<file path="src/rtl/boa_pwr_seq.sv">
// ---------------------------------------------------------------------------
// boa_pwr_seq -- power/reset sequencer for the board-level wrappers.
//
// Merges N_EXT debounced external reset requests, a software reset and a
// software shutdown request into one stretched core reset and one core clock
// enable. It also latches a reset-cause vector that firmware can read back.
//
// Optional feature: define BOA_PWR_SEQ_WDT_EN to build in a watchdog that
// counts down in RUN while armed and forces a reset when it expires. Without
// the macro there is no watchdog logic and i_wdt_arm / i_wdt_kick are unused.
//
// Ports:
//   i_clk        system clock
//   i_rst_n      asynchronous active-low power-on reset
//   i_ext_rst    [N_EXT] raw asynchronous reset requests, active-high
//   i_sw_rst     software reset request, level
//   i_sw_shdn    software shutdown request, level
//   i_wake       resume from shutdown, level
//   i_wdt_arm    watchdog enable (watchdog builds only)
//   i_wdt_kick   watchdog reload pulse (watchdog builds only)
//   o_core_rst   active-high reset to the core
//   o_clk_en     core clock enable, 0 = core clock stopped
//   o_rst_cause  [N_EXT+3] {ext[N_EXT-1:0], watchdog, software, POR}
//   o_state      0 = RESET, 1 = RUN, 2 = SHDN
// ---------------------------------------------------------------------------

`default_nettype none

module boa_pwr_seq #(
    parameter int unsigned N_EXT       = 2,
    parameter int unsigned RST_LEN     = 3,
    parameter int unsigned DEB_CYCLES  = 4,
    parameter int unsigned SYNC_STAGES = 2,
    parameter int unsigned WDT_CYCLES  = 1000000
) (
    input  logic             i_clk,
    input  logic             i_rst_n,
    input  logic [N_EXT-1:0] i_ext_rst,
    input  logic             i_sw_rst,
    input  logic             i_sw_shdn,
    input  logic             i_wake,
    input  logic             i_wdt_arm,
    input  logic             i_wdt_kick,
    output logic             o_core_rst,
    output logic             o_clk_en,
    output logic [N_EXT+2:0] o_rst_cause,
    output logic [1:0]       o_state
);

    localparam int unsigned CAUSE_W = N_EXT + 3;
    localparam int unsigned CNT_W   = $clog2(RST_LEN + 1);
    localparam int unsigned DEB_W   = $clog2(DEB_CYCLES + 1);

    localparam logic [CNT_W-1:0]   RST_LOAD  = CNT_W'(RST_LEN);
    localparam logic [DEB_W-1:0]   DEB_LAST  = DEB_W'(DEB_CYCLES - 1);
    localparam logic [CAUSE_W-1:0] CAUSE_POR = CAUSE_W'(1);

    localparam logic [1:0] ST_RESET = 2'd0;
    localparam logic [1:0] ST_RUN   = 2'd1;
    localparam logic [1:0] ST_SHDN  = 2'd2;

    // -----------------------------------------------------------------------
    // External inputs: synchroniser chain followed by a debounce filter.
    // The filter output only flips after DEB_CYCLES consecutive synchronised
    // samples disagree with it; any agreeing sample restarts the count.
    // -----------------------------------------------------------------------
    logic [N_EXT-1:0] w_ext_filt;

    for (genvar g = 0; g < N_EXT; g++) begin : g_ext
        logic [SYNC_STAGES-1:0] r_sync;
        logic [DEB_W-1:0]       r_deb_cnt;
        logic                   r_filt;
        logic                   w_sync_out;

        assign w_sync_out = r_sync[SYNC_STAGES-1];

        always_ff @(posedge i_clk or negedge i_rst_n) begin
            if (!i_rst_n) begin
                r_sync    <= '0;
                r_deb_cnt <= '0;
                r_filt    <= 1'b0;
            end else begin
                r_sync <= {r_sync[SYNC_STAGES-2:0], i_ext_rst[g]};
                if (w_sync_out == r_filt) begin
                    r_deb_cnt <= '0;
                end else if (r_deb_cnt == DEB_LAST) begin
                    r_filt    <= w_sync_out;
                    r_deb_cnt <= '0;
                end else begin
                    r_deb_cnt <= r_deb_cnt + DEB_W'(1);
                end
            end
        end

        assign w_ext_filt[g] = r_filt;
    end

    // -----------------------------------------------------------------------
    // Sequencer state
    // -----------------------------------------------------------------------
    logic [1:0]         r_state;
    logic [CNT_W-1:0]   r_cnt;
    logic               r_core_rst;
    logic               r_clk_en;
    logic [CAUSE_W-1:0] r_cause;

    logic [1:0]         w_state_nxt;
    logic [CNT_W-1:0]   w_cnt_nxt;
    logic               w_core_rst_nxt;
    logic               w_clk_en_nxt;
    logic [CAUSE_W-1:0] w_cause_nxt;

    logic               w_wdt_fire;
    logic               w_req;
    logic [CAUSE_W-1:0] w_src;

    // -----------------------------------------------------------------------
    // Watchdog
    // -----------------------------------------------------------------------
`ifdef BOA_PWR_SEQ_WDT_EN
    localparam int unsigned      WDT_W    = $clog2(WDT_CYCLES + 1);
    localparam logic [WDT_W-1:0] WDT_LOAD = WDT_W'(WDT_CYCLES);

    logic [WDT_W-1:0] r_wdt_cnt;
    logic             w_wdt_run;

    assign w_wdt_run = (r_state == ST_RUN) && i_wdt_arm;

    // Fires on the cycle the count would step from 1 to 0, so the core enters
    // RESET exactly WDT_CYCLES cycles after arming or the last kick.
    assign w_wdt_fire = w_wdt_run && !i_wdt_kick && (r_wdt_cnt == WDT_W'(1));

    always_ff @(posedge i_clk or negedge i_rst_n) begin
        if (!i_rst_n) begin
            r_wdt_cnt <= WDT_LOAD;
        end else if (r_state == ST_SHDN) begin
            // Frozen while the core clock is stopped.
            r_wdt_cnt <= r_wdt_cnt;
        end else if (!w_wdt_run || i_wdt_kick || w_wdt_fire) begin
            r_wdt_cnt <= WDT_LOAD;
        end else begin
            r_wdt_cnt <= r_wdt_cnt - WDT_W'(1);
        end
    end
`else
    logic w_unused_wdt;

    assign w_unused_wdt = i_wdt_arm ^ i_wdt_kick;
    assign w_wdt_fire   = 1'b0;
`endif

    // Reset sources active this cycle, laid out like the cause vector.
    assign w_src = {w_ext_filt, w_wdt_fire, i_sw_rst, 1'b0};
    assign w_req = (|w_ext_filt) | i_sw_rst | w_wdt_fire;

    // -----------------------------------------------------------------------
    // Next-state logic. Requests beat shutdown and wake in every state.
    // -----------------------------------------------------------------------
    always_comb begin
        w_state_nxt    = r_state;
        w_cnt_nxt      = r_cnt;
        w_core_rst_nxt = r_core_rst;
        w_clk_en_nxt   = r_clk_en;
        w_cause_nxt    = r_cause;

        case (r_state)
            ST_RESET: begin
                w_clk_en_nxt = 1'b1;
                w_cause_nxt  = r_cause | w_src;
                if (w_req) begin
                    w_cnt_nxt = RST_LOAD;
                end else if (r_cnt <= CNT_W'(1)) begin
                    // Last stretch cycle: leave RESET on this edge so core_rst
                    // is high for exactly RST_LEN cycles after the last request.
                    w_cnt_nxt      = '0;
                    w_state_nxt    = ST_RUN;
                    w_core_rst_nxt = 1'b0;
                end else begin
                    w_cnt_nxt = r_cnt - CNT_W'(1);
                end
            end

            ST_RUN: begin
                if (w_req) begin
                    w_state_nxt    = ST_RESET;
                    w_cnt_nxt      = RST_LOAD;
                    w_core_rst_nxt = 1'b1;
                    w_clk_en_nxt   = 1'b1;
                    w_cause_nxt    = w_src;
                end else if (i_sw_shdn) begin
                    w_state_nxt    = ST_SHDN;
                    w_core_rst_nxt = 1'b0;
                    w_clk_en_nxt   = 1'b0;
                end
            end

            ST_SHDN: begin
                if (w_req) begin
                    w_state_nxt    = ST_RESET;
                    w_cnt_nxt      = RST_LOAD;
                    w_core_rst_nxt = 1'b1;
                    w_clk_en_nxt   = 1'b1;
                    w_cause_nxt    = w_src;
                end else if (i_wake) begin
                    w_state_nxt    = ST_RUN;
                    w_core_rst_nxt = 1'b0;
                    w_clk_en_nxt   = 1'b1;
                end
            end

            default: begin
                // Unreachable encoding: recover through a full reset stretch.
                w_state_nxt    = ST_RESET;
                w_cnt_nxt      = RST_LOAD;
                w_core_rst_nxt = 1'b1;
                w_clk_en_nxt   = 1'b1;
            end
        endcase
    end

    always_ff @(posedge i_clk or negedge i_rst_n) begin
        if (!i_rst_n) begin
            r_state    <= ST_RESET;
            r_cnt      <= RST_LOAD;
            r_core_rst <= 1'b1;
            r_clk_en   <= 1'b1;
            r_cause    <= CAUSE_POR;
        end else begin
            r_state    <= w_state_nxt;
            r_cnt      <= w_cnt_nxt;
            r_core_rst <= w_core_rst_nxt;
            r_clk_en   <= w_clk_en_nxt;
            r_cause    <= w_cause_nxt;
        end
    end

    assign o_state     = r_state;
    assign o_core_rst  = r_core_rst;
    assign o_clk_en    = r_clk_en;
    assign o_rst_cause = r_cause;

endmodule

`default_nettype wire

</file>
<file path="config.mk">
export PLATFORM = ihp-sg13g2
export DESIGN_NAME = boa_pwr_seq
export DESIGN_NICKNAME = d
export VERILOG_FILES = /design/src/rtl/boa_pwr_seq.sv
export SDC_FILE = /design/constraint.sdc
export NUM_CORES = 1
export LEC_CHECK = 0
export ABC_CLOCK_PERIOD_IN_PS = 1500
export BUFFER_PORTS_ARGS = -buffer_cell sg13g2_buf_2
export CAP_MARGIN = 10
export CORE_AREA = 20 20 83 86
export CTS_BUF_LIST = sg13g2_buf_4
export CTS_CLUSTER_SIZE = 5
export DETAILED_ROUTE_END_ITERATION = 16
export DIE_AREA = 0 0 103 106
export PLACE_DENSITY = 0.74
export SLEW_MARGIN = 30
export SYNTH_ARGS = -nofsm -noshare
export SYNTH_HDL_FRONTEND = slang
export SYNTH_SLANG_ARGS = --single-unit
export TNS_END_PERCENT = 30
</file>
<file path="constraint.sdc">
create_clock -name i_clk -period 1.5 [get_ports i_clk]
set_clock_uncertainty 0.1 [all_clocks]
set_input_delay 0.3 -clock i_clk [delete_from_list [all_inputs] [get_ports i_clk]]
set_output_delay 0.3 -clock i_clk [all_outputs]
set_load 0.005 [all_outputs]
</file>
[After elaboration in Yosys (flattened, before gate mapping)]
Cells that the tools add are included.
Storage, ports and cells
  register bits after elaboration: 23
  output and inout bits: 9
  input bits: 9
  logic and storage cells: 66
Cells by class
  multiplexer cells: 27
  reduce and logical (&&, ||, !) cells: 9
  add/sub/neg operators: 3
  equal/unequal tests: 11
  magnitude comparators: 1
  bitwise operators: 4
Operators by type and width (count)
  2-bit two-way mux: 9
  3-bit two-way mux: 4
  5-bit case mux with 2 select lines: 1
  1-bit two-way mux: 8
  2-bit AND reduction: 4
  3-bit by 1-bit adder with 3-bit output, second input constant: 2
  3-bit by 2-bit == test with 1-bit output, second input constant: 2
  3-bit != test, second input constant: 2
  2-bit case mux with 3 select lines: 1
  5-bit two-way mux: 1
  5-bit bitwise OR: 1
  2-bit != test, second input constant: 2
  2-bit case mux with 2 select lines: 1
  4-bit AND reduction: 1
  2-bit OR reduction: 2
  1-bit case mux with 3 select lines: 1
  1-bit == test: 2
  2-bit by 1-bit == test with 1-bit output, second input constant: 1
  2-bit == test, second input constant: 1
  2-bit by 1-bit less-or-equal comparator with 1-bit output, second input constant: 1
  2-bit zero test: 1
  2-bit by 1-bit != test with 1-bit output, second input constant: 1
  1-bit NOT: 2
  1-bit case mux with 2 select lines: 1
  3 further kinds: 3

[Depth between registers and ports, before layout]
Gate-level depths: netlist of run 1.
  depth after elaboration: 4
  gate-level depth with buffers: 5
  depth with buffers taken out: 4

[Worst setup path after synthesis of run 1]
Ideal clock, no wire load.
  kind: reg2reg
  start: register r_state[1] (netlist: o_state[1])
  end: register r_clk_en (netlist: o_clk_en)
  data arrival time: 0.638 ns
  path buffers: 0
  setup slack: 0.635 ns
  stages on the path, launching flop included: 5
  data required time: 1.272 ns
  path through: dfrbpq_1 -> nor2b_2 -> nand2_1 -> a21o_1 -> a21oi_1
Between the ends
  longest elaborated chain between the ends: 3
  elaborated cells between the ends (all ways): 6
  those cells by class: 4 x eq/ne; 1 x mux; 1 x reduce/logical
Ends and longest elaborated chain
  start: declaration: RTL line 101  | logic [1:0] r_state;
  start signal: assignment: RTL line 229  | r_state <= w_state_nxt;
  2-bit == test / 2-bit by 1-bit == test with 1-bit output (equally long branches): RTL line 166  | case (r_state)
  3-bit != test (no line)
  2-bit AND reduction (no line)
  end signal: assignment: RTL line 232  | r_clk_en <= w_clk_en_nxt;
  end: declaration: RTL line 104  | logic r_clk_en;
Several ways; a longest one is shown, not always the timed one.
A chain may end at the register's enable or synchronous reset.

[Worst setup path after layout of run 1]
  start: register r_state[0] (netlist: o_state[0])
  end: output o_state[0]
RTL lines
  end: declaration: RTL line 47  | output logic [1:0] o_state
No word-level cell between the ends.

==> results by group, run 1 <==
STA
  – Final hold viol count: 0
  – Relative slew slack: roughly nine tenths
  – Period minus WS final: 1.08 ns
  – Setup Total Neg Slack: 0 ns
  – Count of pins over their slew limit: 0
  – Max-fanout violation count: 0
  – Unrepaired setup endpoints after global routing: no
  – Worst-Margin Slew: roughly 0.22 ns
  – FMAX: about 930 MHz
  – # setup viols final: 0
  – Crit share post-route: approximately 72%

Floorplanning
  – Die Y: 106 µm
  – I/O pin cnt: 18
  – Core area: around 3800 µm²
  – Tapcell count: 0
  – Initial Util: a little under half
  – Die Area: 10,900 µm²
  – Chip Width: just over 100 µm
  – Row cnt: 16

Clock network
  – TritonCTS Buffers: 5
  – H-tree depth: 2
  – Clock Latency Late Sink: between 0.15 and 0.2 ns
  – Total setup buffers inserted after CTS: 0
  – Clock Path Buffers: 2
  – CTS tree: built
  – Clock Sinks: 22
  – Post-CTS Hold Buffers: 0
  – Clock tree root buffer cell: buf_4
  – Reg clk slew, reported paths: 0.04 ns
  – Post-CTS resize count: 0

Routing
  – Post-route ant nets: 0
  – Iter 0 DRT Violations: 41
  – Total number of vias: 668
  – Via density: between 5 and 6
  – # DRC: 0
  – WL/cell: between 20 and 25 µm
  – TritonRoute pass-1 iters: 4
  – WL final: between 2000 and 2500 µm

Yosys
  – Syn_area_per_cell: around 19 µm²
  – Post-synthesis compound-gate area fraction: under 10%
  – XOR/XNOR share of the synthesized area: roughly 3.4%
  – Post-Syn Instances: 91
  – Register area share after synthesis: 62.2%
  – Simple-Gate Fraction of Synth Area: around 16%
  – Register bit total from synthesis: 22
  – Top cells by area, synth: dfrbpq_1 62%, nor2_1 4.6%, nand2_1 3.8%
  – Synthesized netlist net count: 100
  – Yosys cell types: 26
  – Yosys top cell by area: dfrbpq_1
  – Largest family of logic cells by synthesized area: simple AND/OR/NAND/NOR gates
  – Share of the synthesized area in the top cell type: between 60 and 70%
  – Yosys warning count: 1
  – Portion of netlist area occupied by mux cells: around 3.2%
  – Synthesized area: ~1700 µm²

Global route
  – Largest net degree at the start of global routing: 9
  – Initial antenna violation count: 0
  – Gr usage total: 3.50%
  – Total gr overflow: 0
  – First-pass GRT wire length: between 4000 and 5000 µm
  – Vias in the first global route: around 700

Placement
  – Final HPWL from detailed placement: between 1500 and 2000 µm
  – Placed instance area: 1870 µm²
  – Port-buffer cells: 14
  – GPL Wtd Cong: 0.493

Worst setup path
  – Crit Path Category: reg2out
  – Worst-path maximum fanout: 7
  – Crit-path slowest cell: dfrbpq_1
  – Worst setup EP type: primary output
  – CP Data Required Time: around 1.1 ns
  – Arr. time, crit path: ~0.68 ns
  – Slowest cell delay on critical path: roughly 0.24 ns
  – Worst-path cell chain: buf_1 -> buf_2
  – Startpoint types: flip-flop

Run status
  – Status: completed

Power and ir drop
  – Leakage: 125 nW
  – Pwr dens: between 700 and 800 nW/µm²
  – Final total power: about 1.5 mW
  – Maximum vdd drop: between 10 and 15 mV

Final layout
  – Sequential cell area: around 1100 µm²
  – Fin nets: roughly 120
  – Post-layout util: 51.6%
  – Filler cell count: approximately 210
  – Share of cells above drive strength 1: 22.6%
  – Design area: about 2000 µm²
  – Area of the multi-input gates: between 500 and 600 µm²
  – N_diodes: 0
  – Area delta synth->final: 12.5%

Job
  – Max_cap viols: 0

Min path
  – Worst min path class: reg2reg
## report_power, final
part / internal, mW / switching, mW
Combinational: 0.122 / 0.112
Sequential: 0.949 / 0.0644
Clock: 0.127 / 0.121
## through the flow
stage	hold slack (ns)	cells	setup WS (ns)
after global routing	0.0887	115	0.372
after CTS	0.0960	115	0.416
after floorplan	0.0836	91	0.635
final	0.0982	115	0.422
after detailed placement	0.0886	108	0.474
after global placement	0.0853	108	0.505
## critical path: cells and delay by family, from the launching register on
| family | cells | cell delay, ns |
|---|---|---|
| flip-flops | 1 | 0.24 |
| buffers and inverters | 2 | 0.26 |
## cell usage after synthesis
library cell	count
inv_1	10
xnor2_1	4
dfrbpq_1	22
nand3_1	2
or2_1	1
nand3b_1	1
nor2_1	11
a21oi_1	7
or2_2	1
nand2_1	9
mux2_1	2
a221oi_1	1
nand2b_1	2
a22oi_1	3
a21oi_2	1
tielo	1
nor3_2	1
a21o_1	1
o21ai_1	3
and2_1	1
buf_8	1
mux2_2	1
nor2b_2	2
inv_2	1
nand4_1	1
buf_1	1
## placed cells by master (no fill, tap or decap), drive strengths merged
cell type / netlist / routed
tielo: 1 / 1
nand2b: 2 / 2
or2: 2 / 2
nand2: 9 / 9
nand4: 1 / 1
a22oi: 3 / 3
and2: 1 / 1
nor2b: 2 / 2
mux2: 3 / 3
a21oi: 8 / 8
dfrbpq: 22 / 22
a221oi: 1 / 1
o21ai: 3 / 3
a21o: 1 / 1
nand3: 2 / 2
nor3: 1 / 1
buf: 2 / 24
xnor2: 4 / 4
inv: 11 / 13
nand3b: 1 / 1
nor2: 11 / 11
## sequential cells by signal (all words and copies together) (netlist names)
name	flops
o_core_rst	1
g_ext.r_sync	4
o_rst_cause	4
g_ext.r_filt	2
o_clk_en	1
o_state	2
r_cnt	2
g_ext.r_deb_cnt	6
## layout make-up
type,instances,area share (%)
clock buffers,5,3.72
clock inverters,2,0.559
inverters,11,3.17
multi-input cells,55,28.5
flip-flops and latches,22,55.3
tie cells,1,0.372
repair buffers,19,8.38
## path summary, 6_finish.rpt
kind                                    start            endpoint  slack, ns  cells after the start
setup / recovery                   o_state[0]          o_state[0]       0.42                      2
hold / removal             g_ext[0].r_sync[0]  g_ext[0].r_sync[1]        0.1                      0
setup reg to reg                   o_state[1]            o_clk_en       0.46                      5
hold reg to reg            g_ext[0].r_sync[0]  g_ext[0].r_sync[1]        0.1                      0
max in group asynchronous             i_rst_n            o_clk_en       0.80                      2
min in group asynchronous             i_rst_n  g_ext[1].r_sync[0]       0.22                      1
## layer usage
layer,part of all wire (%),wire (µm),global-route usage (%)
Metal2,54,1340,9.15
Metal3,45,1110,5.40
Metal5,0,0,0
Metal4,0.69,17,0
## kinds of logic (layout without fill, tap and decap cells)
group / count (synthesis) / in the layout
and+or+nand+nor: 32 / 32
DFF: 22 / 22
AOI/OAI and AO/OA: 16 / 16
buffers and inverters: 13 / 37
xor gates and xnor gates: 4 / 4
muxes: 3 / 3
other: 1 / 1
No activity file was read; power rests on OpenSTA's default activity.
==> run 2, diff against run 1 <==
- ABC_CLOCK_PERIOD_IN_PS: 1500 -> 1000
- clock period: 1.5 -> 1 ns (I/O delays scaled with it)
==> results by group, run 2 (synthesis gave the netlist of run 1 again) <==
STA
  – Crit share post-route: between 90% and 100%
  – Max-fanout violation count: 0
  – Final setup margin: ~0.045 ns
  – Period minus WS final: between 0.9 and 1 ns
  – Hold_ws: between 0.09 and 0.1 ns
  – FMAX: between 1000 and 1500 MHz
  – # setup viols final: 0
  – Relative slew slack: between 90% and 100%
  – Worst-Margin Slew: about 0.21 ns
  – Setup Total Neg Slack: 0 ns
  – Final hold viol count: 0
  – Unrepaired setup endpoints after global routing: no
  – Count of pins over their slew limit: 0

Worst setup path
  – Worst setup EP type: flip-flop
  – Worst-path cell chain: nor2b_2 -> a22oi_1 -> nand3b_1 -> nand3_1
  – Arr. time, crit path: 0.92 ns
  – Crit-path slowest cell: dfrbpq_1
  – Startpoint types: flip-flop
  – Slowest cell delay on critical path: around 0.27 ns
  – Worst-path maximum fanout: 7
  – CP Data Required Time: about 0.97 ns
  – Crit Path Category: reg2reg

Floorplanning
  – Chip Width: between 100 and 150 µm
  – Row cnt: 16
  – I/O pin cnt: 18
  – Core area: about 3800 µm²
  – Die Area: between 10,000 and 15,000 µm²
  – Initial Util: a little under half
  – Tapcell count: 0
  – Die Y: between 100 and 150 µm

Clock network
  – Reg clk slew, reported paths: ~0.040 ns
  – CTS tree: built
  – Clock tree root buffer cell: buf_4
  – Clock Path Buffers: 2
  – Clock Sinks: 22
  – Total setup buffers inserted after CTS: 0
  – TritonCTS Buffers: 5
  – H-tree depth: 2
  – Clock Latency Late Sink: roughly 0.19 ns

Final layout
  – Max reg flops: 6
  – Share of cells above drive strength 1: between 20% and 30%
  – Most common cell after layout, fill and taps aside: dfrbpq_1
  – N_diodes: 0
  – Fin nets: between 100 and 150
  – Biggest register: g_ext.r_deb_cnt
  – Post-layout util: a little over half
  – Most frequent cells in the layout: 22 x dfrbpq_1, 17 x buf_2, 12 x inv_1
  – Non-filler instance count after layout: around 120
  – Area delta synth->final: 14.7%
  – Filler cell count: approximately 220

Global route
  – Largest net degree at the start of global routing: 9
  – Initial antenna violation count: 0
  – Vias in the first global route: 646
  – First-pass GRT wire length: approximately 4000 µm
  – Total gr overflow: 0
  – Gr usage total: roughly 3.4%

Routing
  – Total number of vias: between 600 and 700
  – TritonRoute pass-1 iters: 4
  – # DRC: 0
  – Iter 0 DRT Violations: 39
  – WL final: 2580 µm
  – Via density: roughly 5.8
  – WL/cell: 22.0 µm
  – Post-route ant nets: 0

Power and ir drop
  – Pwr dens: between 1000 and 1500 nW/µm²
  – Maximum vdd drop: between 7 and 8 mV
  – Leakage: approximately 120 nW

Placement
  – GPL Wtd Cong: slightly above 0.5
  – # placed instances: around 110
  – Final HPWL from detailed placement: just over 2000 µm
  – Post-Place Worst Slack: ~0.076 ns
  – Port-buffer cells: 14

Min path
  – Worst min path class: reg2reg

Run status
  – Status: completed

Job
  – Max_cap viols: 0
==> run 2: final cells by class <==
class / count / area [µm²] / area share (%)
clock buffer: 5 / 72.6 / 3.65
clock inverter: 2 / 10.9 / 0.548
inverter: 11 / 61.7 / 3.11
multi-input combinational: 55 / 555 / 27.9
sequential: 22 / 1080 / 54.2
tie: 1 / 7.26 / 0.365
timing repair buffer: 21 / 201 / 10.1
==> run 2: metal layers <==
metal   wire [µm]  GRT usage [%]  part of all wire [%]
Metal3       1140           4.84                    44
Metal2       1350           9.66                    52
Metal4         84              0                   3.3
Metal5          0              0                     0
==> run 2: repair_timing <==
action | 4_1_cts | 5_1_grt
gates resized for setup | 0 | 1
hold endpoints to repair | 2 | 0
hold buffers | 2 | 0
endpoints found under the setup margin | 0 | 1
==> run 2: power by group <==
group,internal (mW),switching [mW],total (mW)
clock network,0.190,0.185,0.375
registers,1.42,0.0979,1.52
logic,0.188,0.171,0.359
==> run 2: final timing paths <==
kind	from	endpoint	slack, ns	depth (start not counted)
max in group asynchronous	i_rst_n	r_cnt[0]	0.47	2
max	o_state[0]	o_core_rst	0.05	4
min	g_ext[0].r_sync[0]	g_ext[0].r_sync[1]	0.1	0
min in group asynchronous	i_rst_n	g_ext[1].r_deb_cnt[1]	0.14	1
max reg2reg	o_state[0]	o_core_rst	0.05	4
min reg2reg	g_ext[0].r_sync[0]	g_ext[0].r_sync[1]	0.1	0
==> run 2: per-stage QoR <==
| stage | cell area, µm² | power (mW) |
|---|---|---|
| finish | 1990 | 2.25 |
| global route | 1990 | 2.35 |
| CTS | 1980 | 2.27 |
| detailed placement | 1870 | 1.89 |
| global placement | 1870 | 1.87 |
| floorplan | 1730 | 1.76 |
==> run 2: worst max-delay path: cells and delay by family (launching register included) <==
family / cells / cell delay, ns
simple gates: 3 / 0.36
flops: 1 / 0.27
compound gates: 1 / 0.11
==> run 3, diff against run 2 <==
- ABC_CLOCK_PERIOD_IN_PS: 1000 -> unset
- BUFFER_PORTS_ARGS: -buffer_cell sg13g2_buf_2 -> unset
- DONT_BUFFER_PORTS: unset -> 1
- PLACE_DENSITY: 0.74 -> 0.69
==> results by group, run 3 (synthesis gave the netlist of run 1 again) <==
Final layout
  – Filler cell count: 212
  – Fin nets: 111
  – Biggest register: g_ext.r_deb_cnt
  – Most frequent cells in the layout: 21 x dfrbpq_1, 12 x inv_1, 10 x nor2_1
  – Sequential cell area: approximately 1100 µm²
  – Post-layout util: 49.4%
  – Non-filler instance count after layout: 102
  – Area of the multi-input gates: between 500 and 600 µm²
  – Share of cells above drive strength 1: around 15%
  – Most common cell after layout, fill and taps aside: dfrbpq_1
  – Max reg flops: 6
  – N_diodes: 0
  – Area delta synth->final: 7.54%

Floorplanning
  – Die Y: ~110 µm
  – Chip Width: 103 µm
  – Initial Util: a little under half
  – I/O pin cnt: 18
  – Core area: around 3800 µm²
  – Tapcell count: 0
  – Die Area: between 10,000 and 15,000 µm²
  – Row cnt: 16

Power and ir drop
  – Sw Ratio: slightly below 20%
  – Psw: 436 µW
  – Pwr dens: 1180 nW/µm²
  – Leakage: approximately 130 nW
  – Int Power: ~1.8 mW
  – Sequential power share: between 60% and 70%
  – Combinational fraction of design power: about 14%
  – Clk pwr share: 17.3%
  – Maximum vdd drop: about 8.5 mV

Global route
  – Metal3 Use GR: between 5 and 6%
  – Vias in the first global route: around 650
  – Gr busiest metal: Metal2
  – Metal2 Usage GRT: 8.60%
  – Metal4 Use GR: 0%
  – Gr usage total: 3.34%
  – Initial antenna violation count: 0
  – Total gr overflow: 0
  – First-pass GRT wire length: 3920 µm
  – Largest net degree at the start of global routing: 23

Clock network
  – Reg clk slew, reported paths: 0.04 ns
  – Clock Latency Late Sink: about 0.19 ns
  – H-tree depth: 2
  – Clock tree root buffer cell: buf_4
  – CTS tree: built
  – TritonCTS Buffers: 5
  – Total setup buffers inserted after CTS: 0
  – Clock Path Buffers: 2
  – Clock Sinks: 22

Min path
  – Worst min path class: in2async

STA
  – Final setup margin: ~0.11 ns
  – Crit share post-route: 88.9%
  – FMAX: 1130 MHz
  – Unrepaired setup endpoints after global routing: no
  – # setup viols final: 0
  – Period minus WS final: around 0.89 ns
  – Final hold viol count: 0
  – Relative slew slack: 90.8%
  – Count of pins over their slew limit: 0
  – Setup Total Neg Slack: 0 ns
  – Hold_ws: between 0.009 and 0.01 ns
  – Max-fanout violation count: 0
  – Worst-Margin Slew: between 0.2 and 0.25 ns

Worst setup path
  – Startpoint types: flip-flop
  – R2r setup slk: between 0.1 and 0.15 ns
  – R2R Path End: o_clk_en
  – Reg2reg path depth: 4
  – Arr. time, crit path: roughly 0.84 ns
  – Crit Path Category: reg2reg
  – CP Data Required Time: 0.96 ns
  – Worst setup EP type: flip-flop
  – Worst-path maximum fanout: 6
  – Reg-to-reg startpoint: o_state[1]

Routing
  – Via density: ~6.2
  – WL final: approximately 2400 µm
  – TritonRoute pass-1 iters: 4
  – Total number of vias: between 600 and 700
  – WL/cell: around 24 µm
  – # DRC: 0
  – Post-route ant nets: 0
  – Iter 0 DRT Violations: 15

Job
  – Max_cap viols: 0

Placement
  – Port-buffer cells: 0
  – Final HPWL from detailed placement: approximately 1800 µm
  – Post-Place Worst Slack: 0.0684 ns
  – GPL Wtd Cong: about 0.48
  – # placed instances: a little over 90

Run status
  – Status: completed
==> run 3: changes by cell type in the layout (fill, tap and decap cells not counted), sizes merged <==
cell,delta
dlygate4sd3,+1
buf,-16
==> run 3: layout make-up <==
type	count	share of cell area [%]
Sequential cell	22	57.9
Clock inverter	2	0.584
Clock buffer	5	3.89
Multi-Input combinational cell	55	30.0
Tie cell	1	0.389
Timing Repair Buffer	6	3.89
Inverter	11	3.31
==> run 3: critical path: stages, from the launching register on <==
cell and delay, ns:
dfrbpq_2 0.23, nor2b_2 0.14, nand2_1 0.09, a21o_1 0.13, a21oi_1 0.07
==> run 3: power by group through the flow <==
stage	logic, mW	clock network, mW	registers (mW)
after floorplan	0.253	0	1.51
after global placement	0.291	0	1.53
after detailed placement	0.296	0	1.54
after CTS	0.306	0.391	1.52
after global routing	0.345	0.423	1.54
final	0.307	0.381	1.52
==> run 3: worst max path at each step <==
stage / start / endpoint / cells past startpoint
6_report: o_state[1] / o_clk_en / 4
5_1_grt: o_state[1] / o_clk_en / 4
4_1_cts: o_state[1] / o_clk_en / 4
3_5_place_dp: o_state[1] / o_clk_en / 4
3_3_place_gp: o_state[1] / o_clk_en / 4
2_1_floorplan: o_state[1] / o_clk_en / 4
==> run 3: timing repair <==
| item | 4_1_cts | 5_1_grt |
|---|---|---|
| hold endpoints to repair | 2 | 3 |
| resized for setup | 0 | 2 |
| hold buffers | 2 | 1 |
| setup endpoints to repair | 0 | 3 |
==> run 3: stage by stage <==
| stage | power [mW] | area (µm²) |
|---|---|---|
| final | 2.21 | 1860 |
| after global placement | 1.82 | 1730 |
| after detailed placement | 1.84 | 1730 |
| after CTS | 2.22 | 1840 |
| after floorplan | 1.76 | 1730 |
| after global routing | 2.31 | 1860 |
==> run 3: routing by layer <==
layer   vias to the layer above  wire length [µm]
Metal1                      335                 -
Metal2                      290              1300
Metal3                       12              1090
Metal4                        0                49
Metal5                        -                 0
